[src/rtl/data_rmw_bridge_if.sv]
// rtl/data_rmw_bridge_if.sv - CPU data port and word memory port bundle for the RMW bridge
interface data_rmw_bridge_if #(
    parameter int ADDR_WIDTH = 32,
    parameter int CNT_WIDTH  = 16
);
    logic [ADDR_WIDTH-1:0] cpu_address;
    logic [31:0]           cpu_writedata;
    logic [3:0]            cpu_byteenable;
    logic                  cpu_read;
    logic                  cpu_write;
    logic [31:0]           cpu_readdata;
    logic                  stall;
    logic [ADDR_WIDTH-1:0] mem_address;
    logic                  mem_read;
    logic                  mem_write;
    logic [31:0]           mem_writedata;
    logic [31:0]           mem_readdata;
    logic [CNT_WIDTH-1:0]  rmw_count;
    logic                  err;

    // Bridge side: consumes CPU requests and memory read data
    modport slave (
        input  cpu_address, cpu_writedata, cpu_byteenable, cpu_read, cpu_write,
        input  mem_readdata,
        output cpu_readdata, stall,
        output mem_address, mem_read, mem_write, mem_writedata,
        output rmw_count, err
    );

    // Environment side: CPU and memory driving the bridge
    modport master (
        output cpu_address, cpu_writedata, cpu_byteenable, cpu_read, cpu_write,
        output mem_readdata,
        input  cpu_readdata, stall,
        input  mem_address, mem_read, mem_write, mem_writedata,
        input  rmw_count, err
    );
endinterface

[src/rtl/data_rmw_bridge.sv]
// rtl/data_rmw_bridge.sv - byte-enable to read-modify-write bridge with load stall handshake
module data_rmw_bridge #(
    parameter int CNT_WIDTH  = 16,
    parameter int ADDR_WIDTH = 32
) (
    input logic               clk,
    input logic               reset,
    data_rmw_bridge_if.slave  bus
);
    typedef enum logic [1:0] {
        IDLE      = 2'd0,
        RD_WAIT   = 2'd1,
        RMW_MERGE = 2'd2
    } state_t;

    state_t                state_q;
    state_t                state_d;
    // Only the word part of the address is kept; byte offset never reaches memory
    logic [ADDR_WIDTH-3:0] addr_q;
    logic [31:0]           wdata_q;
    logic [3:0]            be_q;
    logic [CNT_WIDTH-1:0]  cnt_q;
    logic                  err_q;
    logic [31:0]           merged;
    logic                  req_any;
    logic                  conflict;

    assign req_any  = bus.cpu_read | bus.cpu_write;
    assign conflict = bus.cpu_read & bus.cpu_write;

    // Lane merge of latched store data over the word just read back
    always_comb begin
        merged = '0;
        for (int i = 0; i < 4; i++) begin
            merged[8*i +: 8] = be_q[i] ? wdata_q[8*i +: 8] : bus.mem_readdata[8*i +: 8];
        end
    end

    // State, request latches, saturating RMW counter and sticky conflict flag
    always_ff @(posedge clk) begin
        if (reset) begin
            state_q <= IDLE;
            addr_q  <= '0;
            wdata_q <= '0;
            be_q    <= '0;
            cnt_q   <= '0;
            err_q   <= 1'b0;
        end else begin
            state_q <= state_d;
            if (state_q == IDLE && req_any) begin
                addr_q  <= bus.cpu_address[ADDR_WIDTH-1:2];
                wdata_q <= bus.cpu_writedata;
                be_q    <= bus.cpu_byteenable;
            end
            if (state_q == RMW_MERGE && cnt_q != {CNT_WIDTH{1'b1}}) begin
                cnt_q <= cnt_q + {{(CNT_WIDTH-1){1'b0}}, 1'b1};
            end
            if (state_q == IDLE && conflict) begin
                err_q <= 1'b1;
            end
        end
    end

    // Next state and all outputs; everything is forced to zero while reset is high
    always_comb begin
        state_d           = state_q;
        bus.cpu_readdata  = '0;
        bus.stall         = 1'b0;
        bus.mem_address   = '0;
        bus.mem_read      = 1'b0;
        bus.mem_write     = 1'b0;
        bus.mem_writedata = '0;
        bus.rmw_count     = '0;
        bus.err           = 1'b0;
        if (!reset) begin
            bus.rmw_count = cnt_q;
            bus.err       = err_q;
            case (state_q)
                IDLE: begin
                    if (bus.cpu_write) begin
                        // Write wins over a simultaneous read
                        bus.mem_address = {bus.cpu_address[ADDR_WIDTH-1:2], 2'b00};
                        if (bus.cpu_byteenable == 4'b1111) begin
                            bus.mem_write     = 1'b1;
                            bus.mem_writedata = bus.cpu_writedata;
                        end else if (bus.cpu_byteenable != 4'b0000) begin
                            bus.mem_read = 1'b1;
                            bus.stall    = 1'b1;
                            state_d      = RMW_MERGE;
                        end
                    end else if (bus.cpu_read) begin
                        bus.mem_address = {bus.cpu_address[ADDR_WIDTH-1:2], 2'b00};
                        bus.mem_read    = 1'b1;
                        bus.stall       = 1'b1;
                        state_d         = RD_WAIT;
                    end
                end
                RD_WAIT: begin
                    bus.mem_address  = {addr_q, 2'b00};
                    bus.cpu_readdata = bus.mem_readdata;
                    state_d          = IDLE;
                end
                RMW_MERGE: begin
                    bus.mem_address   = {addr_q, 2'b00};
                    bus.mem_write     = 1'b1;
                    bus.mem_writedata = merged;
                    state_d           = IDLE;
                end
                default: begin
                    state_d = IDLE;
                end
            endcase
        end
    end
endmodule

[src/flat_wrapper.sv]
// flat-port wrapper written by rule: the top's interface ports become plain ports
module data_rmw_bridge_flat 
#(
    parameter int CNT_WIDTH  = 16,
    parameter int ADDR_WIDTH = 32
)
  (clk, reset, bus_cpu_address, bus_cpu_writedata, bus_cpu_byteenable, bus_cpu_read, bus_cpu_write, bus_mem_readdata, bus_cpu_readdata, bus_stall, bus_mem_address, bus_mem_read, bus_mem_write, bus_mem_writedata, bus_rmw_count, bus_err);
  data_rmw_bridge_if #(.ADDR_WIDTH(ADDR_WIDTH), .CNT_WIDTH(CNT_WIDTH)) bus_i ();
  input logic clk;
  input logic reset;
  input wire logic [$bits(bus_i.cpu_address)-1:0] bus_cpu_address;
  input wire logic [$bits(bus_i.cpu_writedata)-1:0] bus_cpu_writedata;
  input wire logic [$bits(bus_i.cpu_byteenable)-1:0] bus_cpu_byteenable;
  input wire logic [$bits(bus_i.cpu_read)-1:0] bus_cpu_read;
  input wire logic [$bits(bus_i.cpu_write)-1:0] bus_cpu_write;
  input wire logic [$bits(bus_i.mem_readdata)-1:0] bus_mem_readdata;
  output wire logic [$bits(bus_i.cpu_readdata)-1:0] bus_cpu_readdata;
  output wire logic [$bits(bus_i.stall)-1:0] bus_stall;
  output wire logic [$bits(bus_i.mem_address)-1:0] bus_mem_address;
  output wire logic [$bits(bus_i.mem_read)-1:0] bus_mem_read;
  output wire logic [$bits(bus_i.mem_write)-1:0] bus_mem_write;
  output wire logic [$bits(bus_i.mem_writedata)-1:0] bus_mem_writedata;
  output wire logic [$bits(bus_i.rmw_count)-1:0] bus_rmw_count;
  output wire logic [$bits(bus_i.err)-1:0] bus_err;
  assign bus_i.cpu_address = bus_cpu_address;
  assign bus_i.cpu_writedata = bus_cpu_writedata;
  assign bus_i.cpu_byteenable = bus_cpu_byteenable;
  assign bus_i.cpu_read = bus_cpu_read;
  assign bus_i.cpu_write = bus_cpu_write;
  assign bus_i.mem_readdata = bus_mem_readdata;
  assign bus_cpu_readdata = bus_i.cpu_readdata;
  assign bus_stall = bus_i.stall;
  assign bus_mem_address = bus_i.mem_address;
  assign bus_mem_read = bus_i.mem_read;
  assign bus_mem_write = bus_i.mem_write;
  assign bus_mem_writedata = bus_i.mem_writedata;
  assign bus_rmw_count = bus_i.rmw_count;
  assign bus_err = bus_i.err;
  data_rmw_bridge #(.CNT_WIDTH(CNT_WIDTH), .ADDR_WIDTH(ADDR_WIDTH)) u_core (.clk(clk), .reset(reset), .bus(bus_i));
endmodule
[config.mk]
export PLATFORM = asap7
export DESIGN_NAME = data_rmw_bridge_flat
export DESIGN_NICKNAME = d
export VERILOG_FILES = /design/src/rtl/data_rmw_bridge_if.sv /design/src/rtl/data_rmw_bridge.sv /design/src/flat_wrapper.sv
export SDC_FILE = /design/constraint.sdc
export NUM_CORES = 1
export LEC_CHECK = 0
export BUFFER_PORTS_ARGS = -buffer_cell BUFx2_ASAP7_75t_R
export CORE_AREA = 1 1 16.5 13.6
export CORNER = TC
export CTS_CLUSTER_DIAMETER = 8
export DETAILED_ROUTE_END_ITERATION = 12
export DIE_AREA = 0 0 17.5 14.6
export PLACE_DENSITY_LB_ADDON = 0.3
export SLEW_MARGIN = 20
export SYNTH_ARGS = -nofsm -noshare
export SYNTH_HDL_FRONTEND = slang
export SYNTH_SLANG_ARGS = --single-unit
[constraint.sdc]
# times in ps, capacitances in fF
create_clock -name clk -period 390 [get_ports clk]
set_clock_uncertainty 5 [all_clocks]
set_input_delay 78 -clock clk [delete_from_list [all_inputs] [get_ports clk]]
set_output_delay 78 -clock clk [all_outputs]
set_load 1 [all_outputs]
=== After elaboration in Yosys (flattened, before gate mapping) ===
Index checks and enable logic that the tools add are counted.

* Register bits: 85
* Input bits: 104
* Output and inout bits: 116
* Logic and storage cells: 55

* Add/sub/neg operators: 1
* Equal/unequal tests: 6
* Muxes and demuxes: 30
* Bitwise operators: 3
* Reductions and logical operators: 9

{| class="wikitable"
|+ Operators by type and width
! operator !! count
|-
| 32-bit 2-to-1 mux || 8
|-
| 32-bit case mux with 2 select lines || 2
|-
| 8-bit 2-to-1 mux || 4
|-
| 16-bit by 1-bit adder with 16-bit output (second input constant) || 1
|-
| 16-bit 2-to-1 mux || 1
|-
| 16-bit != test (second input constant) || 1
|-
| 1-bit 2-to-1 mux || 10
|-
| 2-bit 2-to-1 mux || 4
|-
| 4-bit equality test (second input constant) || 1
|-
| 4-bit nonzero test || 1
|-
| 2-bit OR reduction || 2
|-
| 1-bit logical AND || 3
|-
| 3-bit AND reduction || 1
|-
| 2-bit by 1-bit equality test with 1-bit output (second input constant) || 1
|-
| 2-bit equality test (second input constant) || 1
|-
| 2-bit zero test || 1
|-
| 2-bit by 1-bit != test with 1-bit output (second input constant) || 1
|-
| 2-bit != test (second input constant) || 1
|-
| 1-bit case mux with 2 select lines || 1
|-
| 2-bit nonzero test || 1
|-
| 1-bit AND || 1
|-
| 1-bit NOT || 1
|-
| 1-bit OR || 1
|}

=== Longest topological paths before layout ===
Gate-level depths: netlist of the first run.

* Depth after elaboration: 6
* Gate-level depth with buffers: 7
* Depth with buffers taken out: 5

=== Least setup slack after synthesis of the first run ===
Ideal clock, no wire load.

* Path kind: input port to output port
* Start point: input bus_cpu_write
* End point: output bus_mem_address[10]
* Data arrival time: 242.8 ps
* Data required time: 307.0 ps
* Slack: 64.2 ps
* Stages on the path: 7
* Path buffers: 3
* Cells stage by stage: BUFx2 OA21x2 BUFx2 BUFx2 NAND2x1 OA21x2 NOR2x1

* Cells in the longest elaborated chain, start to end: 3

{| class="wikitable"
|+ Ends and longest elaborated chain
! what !! RTL line !! text
|-
| from (decl) || flat_wrapper.sv:15 || <nowiki>input wire logic [$bits(bus_i.cpu_write)-1:0] bus_cpu_write;</nowiki>
|-
| 32-bit 2-to-1 mux || data_rmw_bridge.sv:80 || <nowiki>if (bus.cpu_write) begin</nowiki>
|-
| 32-bit case mux with 2 select lines || data_rmw_bridge.sv:78 || <nowiki>case (state_q)</nowiki>
|-
| 32-bit 2-to-1 mux || data_rmw_bridge.sv:75 || <nowiki>if (!reset) begin</nowiki>
|-
| to (decl) || flat_wrapper.sv:19 || <nowiki>output wire logic [$bits(bus_i.mem_address)-1:0] bus_mem_address;</nowiki>
|}

No other way between the ends.

=== Worst setup path in the final report of the first run ===
* Start point: register u_core.state_q[1]
* End point: output bus_mem_address[13]

* Cells in the longest elaborated chain, start to end: 4
* Elaborated cells on any way between the ends: 6
* Classes of those cells: 2 x eq/ne; 2 x mux; 2 x reduce/logical

{| class="wikitable"
|+ Ends and longest elaborated chain
! what !! RTL line !! text
|-
| from (decl) || data_rmw_bridge.sv:16 || <nowiki>state_t state_q;</nowiki>
|-
| from (signal assigned) || data_rmw_bridge.sv:49 || <nowiki>state_q <= state_d;</nowiki>
|-
| 2-bit by 1-bit equality test with 1-bit output or 2-bit equality test (tied branches) || data_rmw_bridge.sv:78 ||
|-
| 2-bit OR reduction (no source line) || -- ||
|-
| 32-bit case mux with 2 select lines * || data_rmw_bridge.sv:78 ||
|-
| 32-bit 2-to-1 mux * || data_rmw_bridge.sv:75 ||
|}

Every way passes the cells marked *; elsewhere a longest branch is shown, timed or not.

==> out/metrics.cfg, run 1 <==
[place]
dp_hpwl_um=1220
placed_cells=890
gp_congestion=0.541
portBuffers=215

[worst_setup_path]
arrival_ps=302
slowest_stage=DFFHQNx1
r2r-end=u_core.cnt_q[15]$_SDFFE_PP0P_
cpMostUsedCell=OA21x2
crit_fanout=33
rr_startpoint=u_core.cnt_q[0]$_SDFFE_PP0P_
cp_num_buf_inv=2
cpPeakStageDelay_ps=59
path_cells=AND2x4, OA21x2, BUFx10, NAND2x1, OA21x2, NOR2x1, BUFx2
ff2ff_setup_slack_ps=65
start_kind=flip-flop
worstPathRequired_ps=307
critPathTopFamily=simple AND/OR/NAND/NOR gates
endpoint_kind=primary output
ff2ff_path_depth=5
critPathKind=reg2out

[floorplan]
rows=46
ios=220
die_area_um2=256
die_width_um=17.5
core_um2=192
start_util_pct=39.2
die_y_um=14.6

[run_status]
status=completed

[sta]
setup_viol=0
tightest_slew_ps=167
final.period_utilization_pct=98.7
slew_headroom_pct=47.8
fmax_mhz=2600
drv_slew=0
period_needed_ps=385
hold_viol=0
rsz0062_at_grt=true

[synthesis]
synth_seq_cells=85
synth.avg_cell_area_um2=0.119
synthCells=629
synth_seq_area_share_pct=33.0
synthesis.area_um2=75.1
yosysWarnings=1
synth.distinct_cells=26

[detailed_routing]
vias_per_cell=6.79
vias=6185
route.detailed.drc=0
route.layer.m2.wl_um=724
first_pass_iters=3
wirelength_um=1760
route.m3.wl_um=704
first_iter_violations=114
dr_wl_m4_um=260
avgRoutedWirePerCell_um=1.93
ant_nets=0

[pwr]
power_frac_clock_pct=30.8
p_sw_w=0.000196
swShare_pct=29.0
power_frac_comb_pct=25.9
p_int_w=0.000480
p_leak_nw=88.5
seqPwrFrac_pct=43.3
power_density_nw_per_um2=7160
ir_worst_vdd_v=0.00253

[final_layout]
layout-drive-gt1-share_pct=53.8
fin_util_pct=49.2
fill_cells=1015
final_cell_mix=BUFx2 (215), NOR2x1 (110), DFFHQNx1 (85)
final_cells=911
syn_to_final_growth_pct=25.6
final_common_cell=BUFx2
fin_nets=918
antenna_cells=0

[hold_path]
hp-class=in2reg
hold_depth=2
hold_start=bus_cpu_read
hold-path-endpoint=u_core.state_q[0]$_SDFFE_PP0P_

[cts]
cts_tree=built
holdBufCountCts=0
cts.sinks=85
cts_buffer_depth=2
insertion_delay_ps=66
clkTransAtPathRegs_ps=28
cts_buffers=9
root_buffer=BUFx4
htreeDepth=3

[global_routing]
overflow=0
grt_max_degree=88
grt_usage_pct=8.23
grt_pass1_wl_um=2750
first_global_vias=5808

[flow_run]
cap_violations=0

## cell usage after synthesis
master | number | share of area (%)
OAI21x1 | 9 | 1.4
NAND2x1 | 68 | 7.9
OR4x1 | 4 | 0.54
DFFHQNx1 | 85 | 33
OA211x2 | 42 | 6.5
AO32x1 | 32 | 5.0
XNOR2x2 | 4 | 0.85
BUFx6f | 1 | 0.19
OR3x2 | 1 | 0.14
NOR2x1 | 110 | 13
AND2x2 | 71 | 8.3
AND3x1 | 10 | 1.2
OR2x2 | 1 | 0.12
OR5x1 | 2 | 0.31
AND4x1 | 2 | 0.27
AND5x1 | 1 | 0.16
OR3x1 | 8 | 0.93
XOR2x2 | 2 | 0.43
BUFx2 | 60 | 5.8
NOR3x1 | 2 | 0.43
INVx1 | 12 | 0.70
AOI21x1 | 1 | 0.16
AND3x2 | 1 | 0.14
TIELOx1 | 1 | 0.058
OA21x2 | 63 | 8.6
AO21x1 | 36 | 4.2
## cells by family after synthesis
family          count (synthesis)  synth area share (%)
xor+xnor                        6                  1.28
compound gates                183                  25.8
flops                          85                  33.0
simple gates                  281                  33.2
other cells                     1                0.0582
buf+inv                        73                  6.71
## worst max path at each step
stage	to	startpoint	cells after the start	slack, ps
final	bus_mem_address[13]	u_core.state_q[1]$_SDFFE_PP0P_	7	5
after global placement	bus_mem_writedata[26]	bus_cpu_byteenable[2]	7	35
after floorplan	bus_mem_address[10]	bus_cpu_write	7	64
after detailed placement	bus_mem_writedata[21]	bus_cpu_byteenable[2]	7	33
after global routing	bus_mem_address[21]	u_core.state_q[1]$_SDFFE_PP0P_	7	-6
after CTS	bus_mem_address[9]	u_core.state_q[0]$_SDFFE_PP0P_	7	2
## metal layers
layer / global-route usage, % / part of all wire, % / up-vias
M1: - / - / 2517
M2: 19.2 / 41 / 3164
M3: 13.7 / 40 / 403
M4: 5.68 / 15 / 101
M5: 2.13 / 4.0 / 0
M6: 0 / 0 / 0
M7: 0 / 0 / -
## power by group through the flow
stage          clock network (W)  registers (W)  logic, W
2_1_floorplan                  0       0.000302  0.000131
4_1_cts                 0.000213       0.000293  0.000173
3_3_place_gp                   0       0.000304  0.000169
3_5_place_dp                   0       0.000304  0.000170
5_1_grt                 0.000221       0.000294  0.000185
6_report                0.000208       0.000293  0.000175
## timing repair
item,4_1_cts,5_1_grt
pin swaps,1,1
setup buffers,2,2
resized for setup,1,16
cloned,1,0
setup endpoints to repair,62,90
## worst register-to-register path, stage delays in order (launching register included)
cell      delay [ps]
DFFHQNx1          76
OR5x1             56
OR3x2             51
OR3x1             63
OR4x1             50
OAI21x1           10
## area by class of cell
class | instances | area, um2 | share of cell area, %
repair buffers | 233 | 17.9 | 19.0
tie cells | 2 | 0.0875 | 0.0927
clock buffers | 13 | 2.07 | 2.19
well taps | 92 | 2.68 | 2.84
flip-flops and latches | 85 | 24.8 | 26.3
multi-input cells | 471 | 45.8 | 48.5
inverters | 12 | 0.539 | 0.572
clock inverters | 3 | 0.539 | 0.572
## per-stage QoR
step                      setup TNS (ps)  cell area (um2)  setup WS, ps  total power, W  hold slack, ps
after floorplan                        0             75.2          64.2        0.000434            49.3
after global placement                 0             90.7          35.0        0.000473            51.2
after detailed placement               0             90.7          33.0        0.000474            51.7
after CTS                              0             93.7          2.30        0.000679            25.4
after global routing                -106             94.4         -6.18        0.000699            22.9
final                                  0             94.4          5.01        0.000676            28.4
## flip-flops by register name, summed over array words and instances (netlist names)
register / cells
u_core.be_q: 4
u_core.wdata_q: 32
u_core.err_q: 1
u_core.state_q: 2
u_core.cnt_q: 16
u_core.addr_q: 30
Note: power is estimated with default switching activity, not from simulation.
==> run 2, diff against run 1 <==
- BUFFER_PORTS_ARGS: -buffer_cell BUFx2_ASAP7_75t_R -> not set
- DONT_BUFFER_PORTS: not set -> 1
- PLACE_DENSITY_LB_ADDON: 0.3 -> not set
==> run 2 against run 1 <==
Global-route usage shrank 0.51 points. Worst setup slack gained 12 ps. Sequential power grew 2%. Clock-buffer cell count shrank 2. Critical path depth shrank 2. Non-clock buffer count shrank 215. Routed wire length shrank 4.1%. First-iteration DRC count grew 29%. Critical path type unchanged. Largest power group unchanged. Highest routed layer unchanged.
==> out/metrics.cfg, run 2 (synthesized netlist as in run 1, its figures left out) <==
[run_status]
status=completed

[cts]
cts_tree=built
insertion_delay_ps=65  ; about the same
clkTransAtPathRegs_ps=28  ; about the same
root_buffer=BUFx4
cts.sinks=85  ; unchanged
cts_buffer_depth=2  ; unchanged
cts_buffers=9  ; unchanged
htreeDepth=3  ; unchanged

[final_layout]
biggestRegsByFlops=u_core.wdata_q x32, u_core.addr_q x30, u_core.cnt_q x16
final_cell_mix=NOR2x1 (110), DFFHQNx1 (81), AND2x2 (71)
largest_reg_flops=32  ; unchanged
fin_nets=703  ; -23%
layout-drive-gt1-share_pct=37.0  ; -17 points
antenna_cells=0  ; unchanged
top_register=u_core.wdata_q
syn_to_final_growth_pct=3.88
final_common_cell=NOR2x1
final_area_um2=78.1  ; -17%

[sta]
tightest_slew_ps=137  ; -30.0 ps
fmax_mhz=2680  ; +3.3%
slew_headroom_pct=57.2  ; +9.4 points
drv_slew=0  ; unchanged
hold_viol=0  ; unchanged
setup_ws_ps=17.3  ; +12.3 ps
final.period_utilization_pct=95.6  ; -3.1 points
setup_viol=0  ; unchanged
rsz0062_at_grt=false
period_needed_ps=373  ; -12.3 ps
tns_ps=0  ; unchanged

[place]
gp_congestion=0.555  ; +2.7%
portBuffers=0  ; -100%
dpl_cell_area_um2=74.4  ; -18%
dp_slack_ps=48.5  ; +15.5 ps
dp_hpwl_um=1160  ; -4.8%

[detailed_routing]
first_pass_iters=4  ; +1
route.detailed.drc=0  ; unchanged
vias=5498  ; -11%
avgRoutedWirePerCell_um=2.43  ; +26%
first_iter_violations=147  ; +29%
wirelength_um=1690  ; -4.1%
vias_per_cell=7.91  ; +17%
ant_nets=0  ; unchanged

[floorplan]
ios=220  ; unchanged
start_util_pct=39.2  ; unchanged
core_um2=192  ; unchanged
die_area_um2=256  ; unchanged
die_y_um=14.6  ; unchanged
rows=46  ; unchanged
die_width_um=17.5  ; unchanged

[hold_path]
hold_start=bus_cpu_write
hold_depth=1  ; -1
hp-class=in2reg
hold-path-endpoint=u_core.state_q[1]$_SDFFE_PP0P_

[global_routing]
grt_pass1_wl_um=2560  ; -7.2%
grt_usage_pct=7.72  ; -0.51 points
use_m3_pct=13.6  ; -0.036 points
grtUsagem2_pct=16.7  ; -2.5 points
first_global_vias=5197  ; -11%
grt_max_degree=88  ; unchanged
overflow=0  ; unchanged
busiest_layer=M2
use_m4_pct=4.50  ; -1.2 points

[worst_setup_path]
critPathKind=reg2out
ff2ff_setup_slack_ps=63  ; -2 ps
crit_fanout=23  ; -30%
r2r-end=u_core.cnt_q[15]$_SDFFE_PP0P_
arrival_ps=290  ; -12 ps
cpMostUsedCell=AND2x2
slowest_stage=DFFHQNx1
worstPathRequired_ps=307  ; about the same
ff2ff_path_depth=5  ; unchanged
cpPeakStageDelay_ps=61  ; +2 ps
path_cells=AND2x2, AND3x1, BUFx4f, AO32x1, AND2x2
critPathTopFamily=simple AND/OR/NAND/NOR gates
start_kind=flip-flop
rr_startpoint=u_core.cnt_q[0]$_SDFFE_PP0P_
endpoint_kind=primary output
cp_num_buf_inv=1  ; -1

[pwr]
power_density_nw_per_um2=8010  ; +12%
ir_worst_vdd_v=0.00238  ; -5.8%
p_leak_nw=67.0  ; -24%

[flow_run]
cap_violations=0  ; unchanged

-- run 2: cell types whose count changed in the layout (fill, tap and decap cells not counted), sizes merged --
cell and delta:
BUF -217, INV +1
-- run 2: layout make-up --
cell class	instances	area, um2
clock buffers	11	1.79
clock inverters	4	0.612
fillers	923	114
inverters	12	0.539
multi-input cells	471	45.4
flip-flops and latches	85	24.8
well taps	92	2.68
tie cells	2	0.0875
repair buffers	18	2.06
-- run 2: worst reg2reg max path: stages, from the launching register on --
cell and delay (ps):
DFFHQNx1 76, OR5x1 57, OR3x2 51, OR3x1 63, OR4x1 51, OAI21x1 10
-- run 2: worst max-delay path by stage --
| stage | startpoint | depth (start not counted) | endpoint | slack, ps |
|---|---|---|---|---|
| after floorplan | bus_cpu_write | 7 | bus_mem_address[10] | 64 |
| after global placement | u_core.state_q[1]$_SDFFE_PP0P_ | 6 | bus_mem_address[8] | 53 |
| after detailed placement | u_core.state_q[1]$_SDFFE_PP0P_ | 6 | bus_mem_address[9] | 48 |
| after CTS | u_core.state_q[0]$_SDFFE_PP0P_ | 5 | bus_cpu_readdata[20] | 3 |
| after global routing | u_core.state_q[0]$_SDFFE_PP0P_ | 5 | bus_mem_writedata[11] | 0.8 |
| final | u_core.state_q[0]$_SDFFE_PP0P_ | 5 | bus_mem_writedata[15] | 17 |
-- run 2: metrics by stage --
stage	total power, W	util [%]	hold slack [ps]	instances
finish	0.000625	40.7	6.62	695
global route	0.000646	40.7	0.0386	695
CTS	0.000629	40.4	0.120	691
detailed placement	0.000433	38.8	52.9	672
global placement	0.000432	38.8	51.5	672
floorplan	0.000434	-	49.3	630
-- run 2: report_power, final --
group / switching, W / internal, W
combinational: 0.0000639 / 0.0000652
clock: 0.0000986 / 0.0000990
sequential: 0.0000184 / 0.000280
total: 0.000181 / 0.000444
-- run 2: what timing repair did --
item                                    in CTS  in global routing
resized for setup                           11                 12
cloned                                       1                  0
endpoints found under the hold margin        1                  4
endpoints found under the setup margin      64                 74
pin swaps                                    1                  0
hold buffers                                 2                  3
setup buffers                                1                  1
-- run 2: metal layers --
layer | vias to the layer above | routed length, um
M5 | 0 | 117
M1 | 2085 | -
M7 | - | 0
M3 | 414 | 715
M6 | 0 | 0
M4 | 125 | 232
M2 | 2874 | 623
==> run 3, diff against run 2 <==
- RECOVER_POWER: not set -> 25
==> run 3 against run 2 <==
Final area is 0.13% lower. Sequential power hardly changed. Flip-flop and latch count stayed put. Global-route usage stayed put. Critical endpoint unchanged.
==> out/metrics.cfg, run 3 (synthesized netlist as in run 1, its figures left out) <==
[run_status]
status=completed

[worst_setup_path]
ff2ff_setup_slack_ps=63  ; about the same
slowest_stage=DFFHQNx1
endpoint_kind=primary output
arrival_ps=290  ; about the same
path_cells=AND2x2, AND3x1, BUFx4f, AO32x1, AND2x2
cpMostUsedCell=AND2x2
cpPeakStageDelay_ps=61  ; about the same
crit_fanout=23  ; unchanged
start_kind=flip-flop
worstPathRequired_ps=307  ; about the same
critPathKind=reg2out

[cts]
insertion_delay_ps=65  ; about the same
cts.sinks=85  ; unchanged
clkTransAtPathRegs_ps=28  ; about the same
cts_buffer_depth=2  ; unchanged
cts_buffers=9  ; unchanged
root_buffer=BUFx4
cts_tree=built
htreeDepth=3  ; unchanged

[global_routing]
grt_usage_pct=7.72  ; unchanged
first_global_vias=5197  ; unchanged
overflow=0  ; unchanged
grt_pass1_wl_um=2560  ; unchanged
grt_max_degree=88  ; unchanged

[sta]
period_needed_ps=373  ; -0.00590 ps
tightest_slew_ps=204  ; +66.7 ps
hold_viol=0  ; unchanged
setup_viol=0  ; unchanged
fmax_mhz=2680  ; about the same
drv_slew=0  ; unchanged
final.period_utilization_pct=95.6  ; about the same
hold_ws_ps=6.61  ; -0.00580 ps
rsz0062_at_grt=false
tns_ps=0  ; unchanged
slew_headroom_pct=36.3  ; -21 points

[detailed_routing]
avgRoutedWirePerCell_um=2.43  ; unchanged
ant_nets=0  ; unchanged
vias_per_cell=7.91  ; unchanged
wirelength_um=1690  ; unchanged
first_pass_iters=4  ; unchanged
vias=5498  ; unchanged
first_iter_violations=147  ; unchanged
route.detailed.drc=0  ; unchanged

[final_layout]
top_register=u_core.wdata_q
multi_input_area_um2=45.4  ; unchanged
final_cell_mix=NOR2x1 (110), DFFHQNx1 (81), AND2x2 (71)
fill_cells=922  ; -0.11%
final_common_cell=NOR2x1
fin_nets=703  ; unchanged
largest_reg_flops=32  ; unchanged
fin_util_pct=40.6  ; -0.053 points
ff_latch_area_um2=24.8  ; unchanged
biggestRegsByFlops=u_core.wdata_q x32, u_core.addr_q x30, u_core.cnt_q x16
final_area_um2=78.0  ; -0.13%
syn_to_final_growth_pct=3.75
layout-drive-gt1-share_pct=37.0  ; unchanged
antenna_cells=0  ; unchanged

[floorplan]
core_um2=192  ; unchanged
rows=46  ; unchanged
die_area_um2=256  ; unchanged
ios=220  ; unchanged
die_y_um=14.6  ; unchanged
start_util_pct=39.2  ; unchanged
die_width_um=17.5  ; unchanged

[flow_run]
cap_violations=0  ; unchanged

[pwr]
power_density_nw_per_um2=8020  ; +0.13%
p_leak_nw=66.8  ; -0.31%
ir_worst_vdd_v=0.00238  ; about the same
p_total_w=0.000625  ; unchanged

[hold_path]
hp-class=in2reg

[place]
gp_congestion=0.555  ; unchanged
portBuffers=0  ; unchanged
dpl_cell_area_um2=74.4  ; unchanged
dp_hpwl_um=1160  ; unchanged

-- run 3: changes by cell type in the layout (fill, tap and decap cells not counted) --
cell	delta
BUFx6f	-1
BUFx2	+3
BUFx3	-2
-- run 3: metrics by stage --
step,instances,setup WS [ps]
floorplan,630,64.2
global placement,672,52.9
detailed placement,672,48.5
CTS,691,2.51
global route,695,0.765
finish,695,17.3
-- run 3: cell type report --
type	instances	share of cell area, %
timing repair buffer	18	2.51
clock buffer	11	2.30
tap	92	3.44
clock inverter	4	0.785
multi-input combinational	471	58.3
sequential	85	31.9
tie	2	0.112
inverter	12	0.692
-- run 3: metal layers --
layer	track usage [%]	vias to the layer above	wire length, um
M7	0	-	0
M6	0	0	0
M5	3.27	0	117
M4	4.50	125	232
M3	13.6	414	715
M2	16.7	2874	623
M1	-	2085	-
-- run 3: timing repair --
item | CTS | global route
setup buffers | 1 | 1
hold buffers | 2 | 3
endpoints found under the setup margin | 64 | 74
endpoints found under the hold margin | 1 | 4
pin swaps | 1 | 0
resized for setup | 11 | 12
gates cloned | 1 | 0
-- run 3: final timing paths --
| kind | startpoint | endpoint | cells past startpoint |
|---|---|---|---|
| worst max register to register | u_core.cnt_q[0]$_SDFFE_PP0P_ | u_core.cnt_q[15]$_SDFFE_PP0P_ | 5 |
| worst min-delay path | bus_cpu_write | u_core.state_q[1]$_SDFFE_PP0P_ | 1 |
| worst min register to register | u_core.cnt_q[15]$_SDFFE_PP0P_ | u_core.cnt_q[15]$_SDFFE_PP0P_ | 1 |
| worst max-delay path | u_core.state_q[0]$_SDFFE_PP0P_ | bus_mem_writedata[15] | 5 |
-- run 3: critical path: cells and delay by family (launching register included) --
family | cells | cell delay, ps
buffers and inverters | 1 | 33
DFF | 1 | 61
AOI/OAI and AO/OA | 1 | 34
and+or+nand+nor | 3 | 89
-- run 3: report_power, final --
| part | switching [W] | internal (W) |
|---|---|---|
| clock | 0.0000986 | 0.0000990 |
| combinational | 0.0000638 | 0.0000653 |
| sequential | 0.0000184 | 0.000280 |
| total | 0.000181 | 0.000445 |
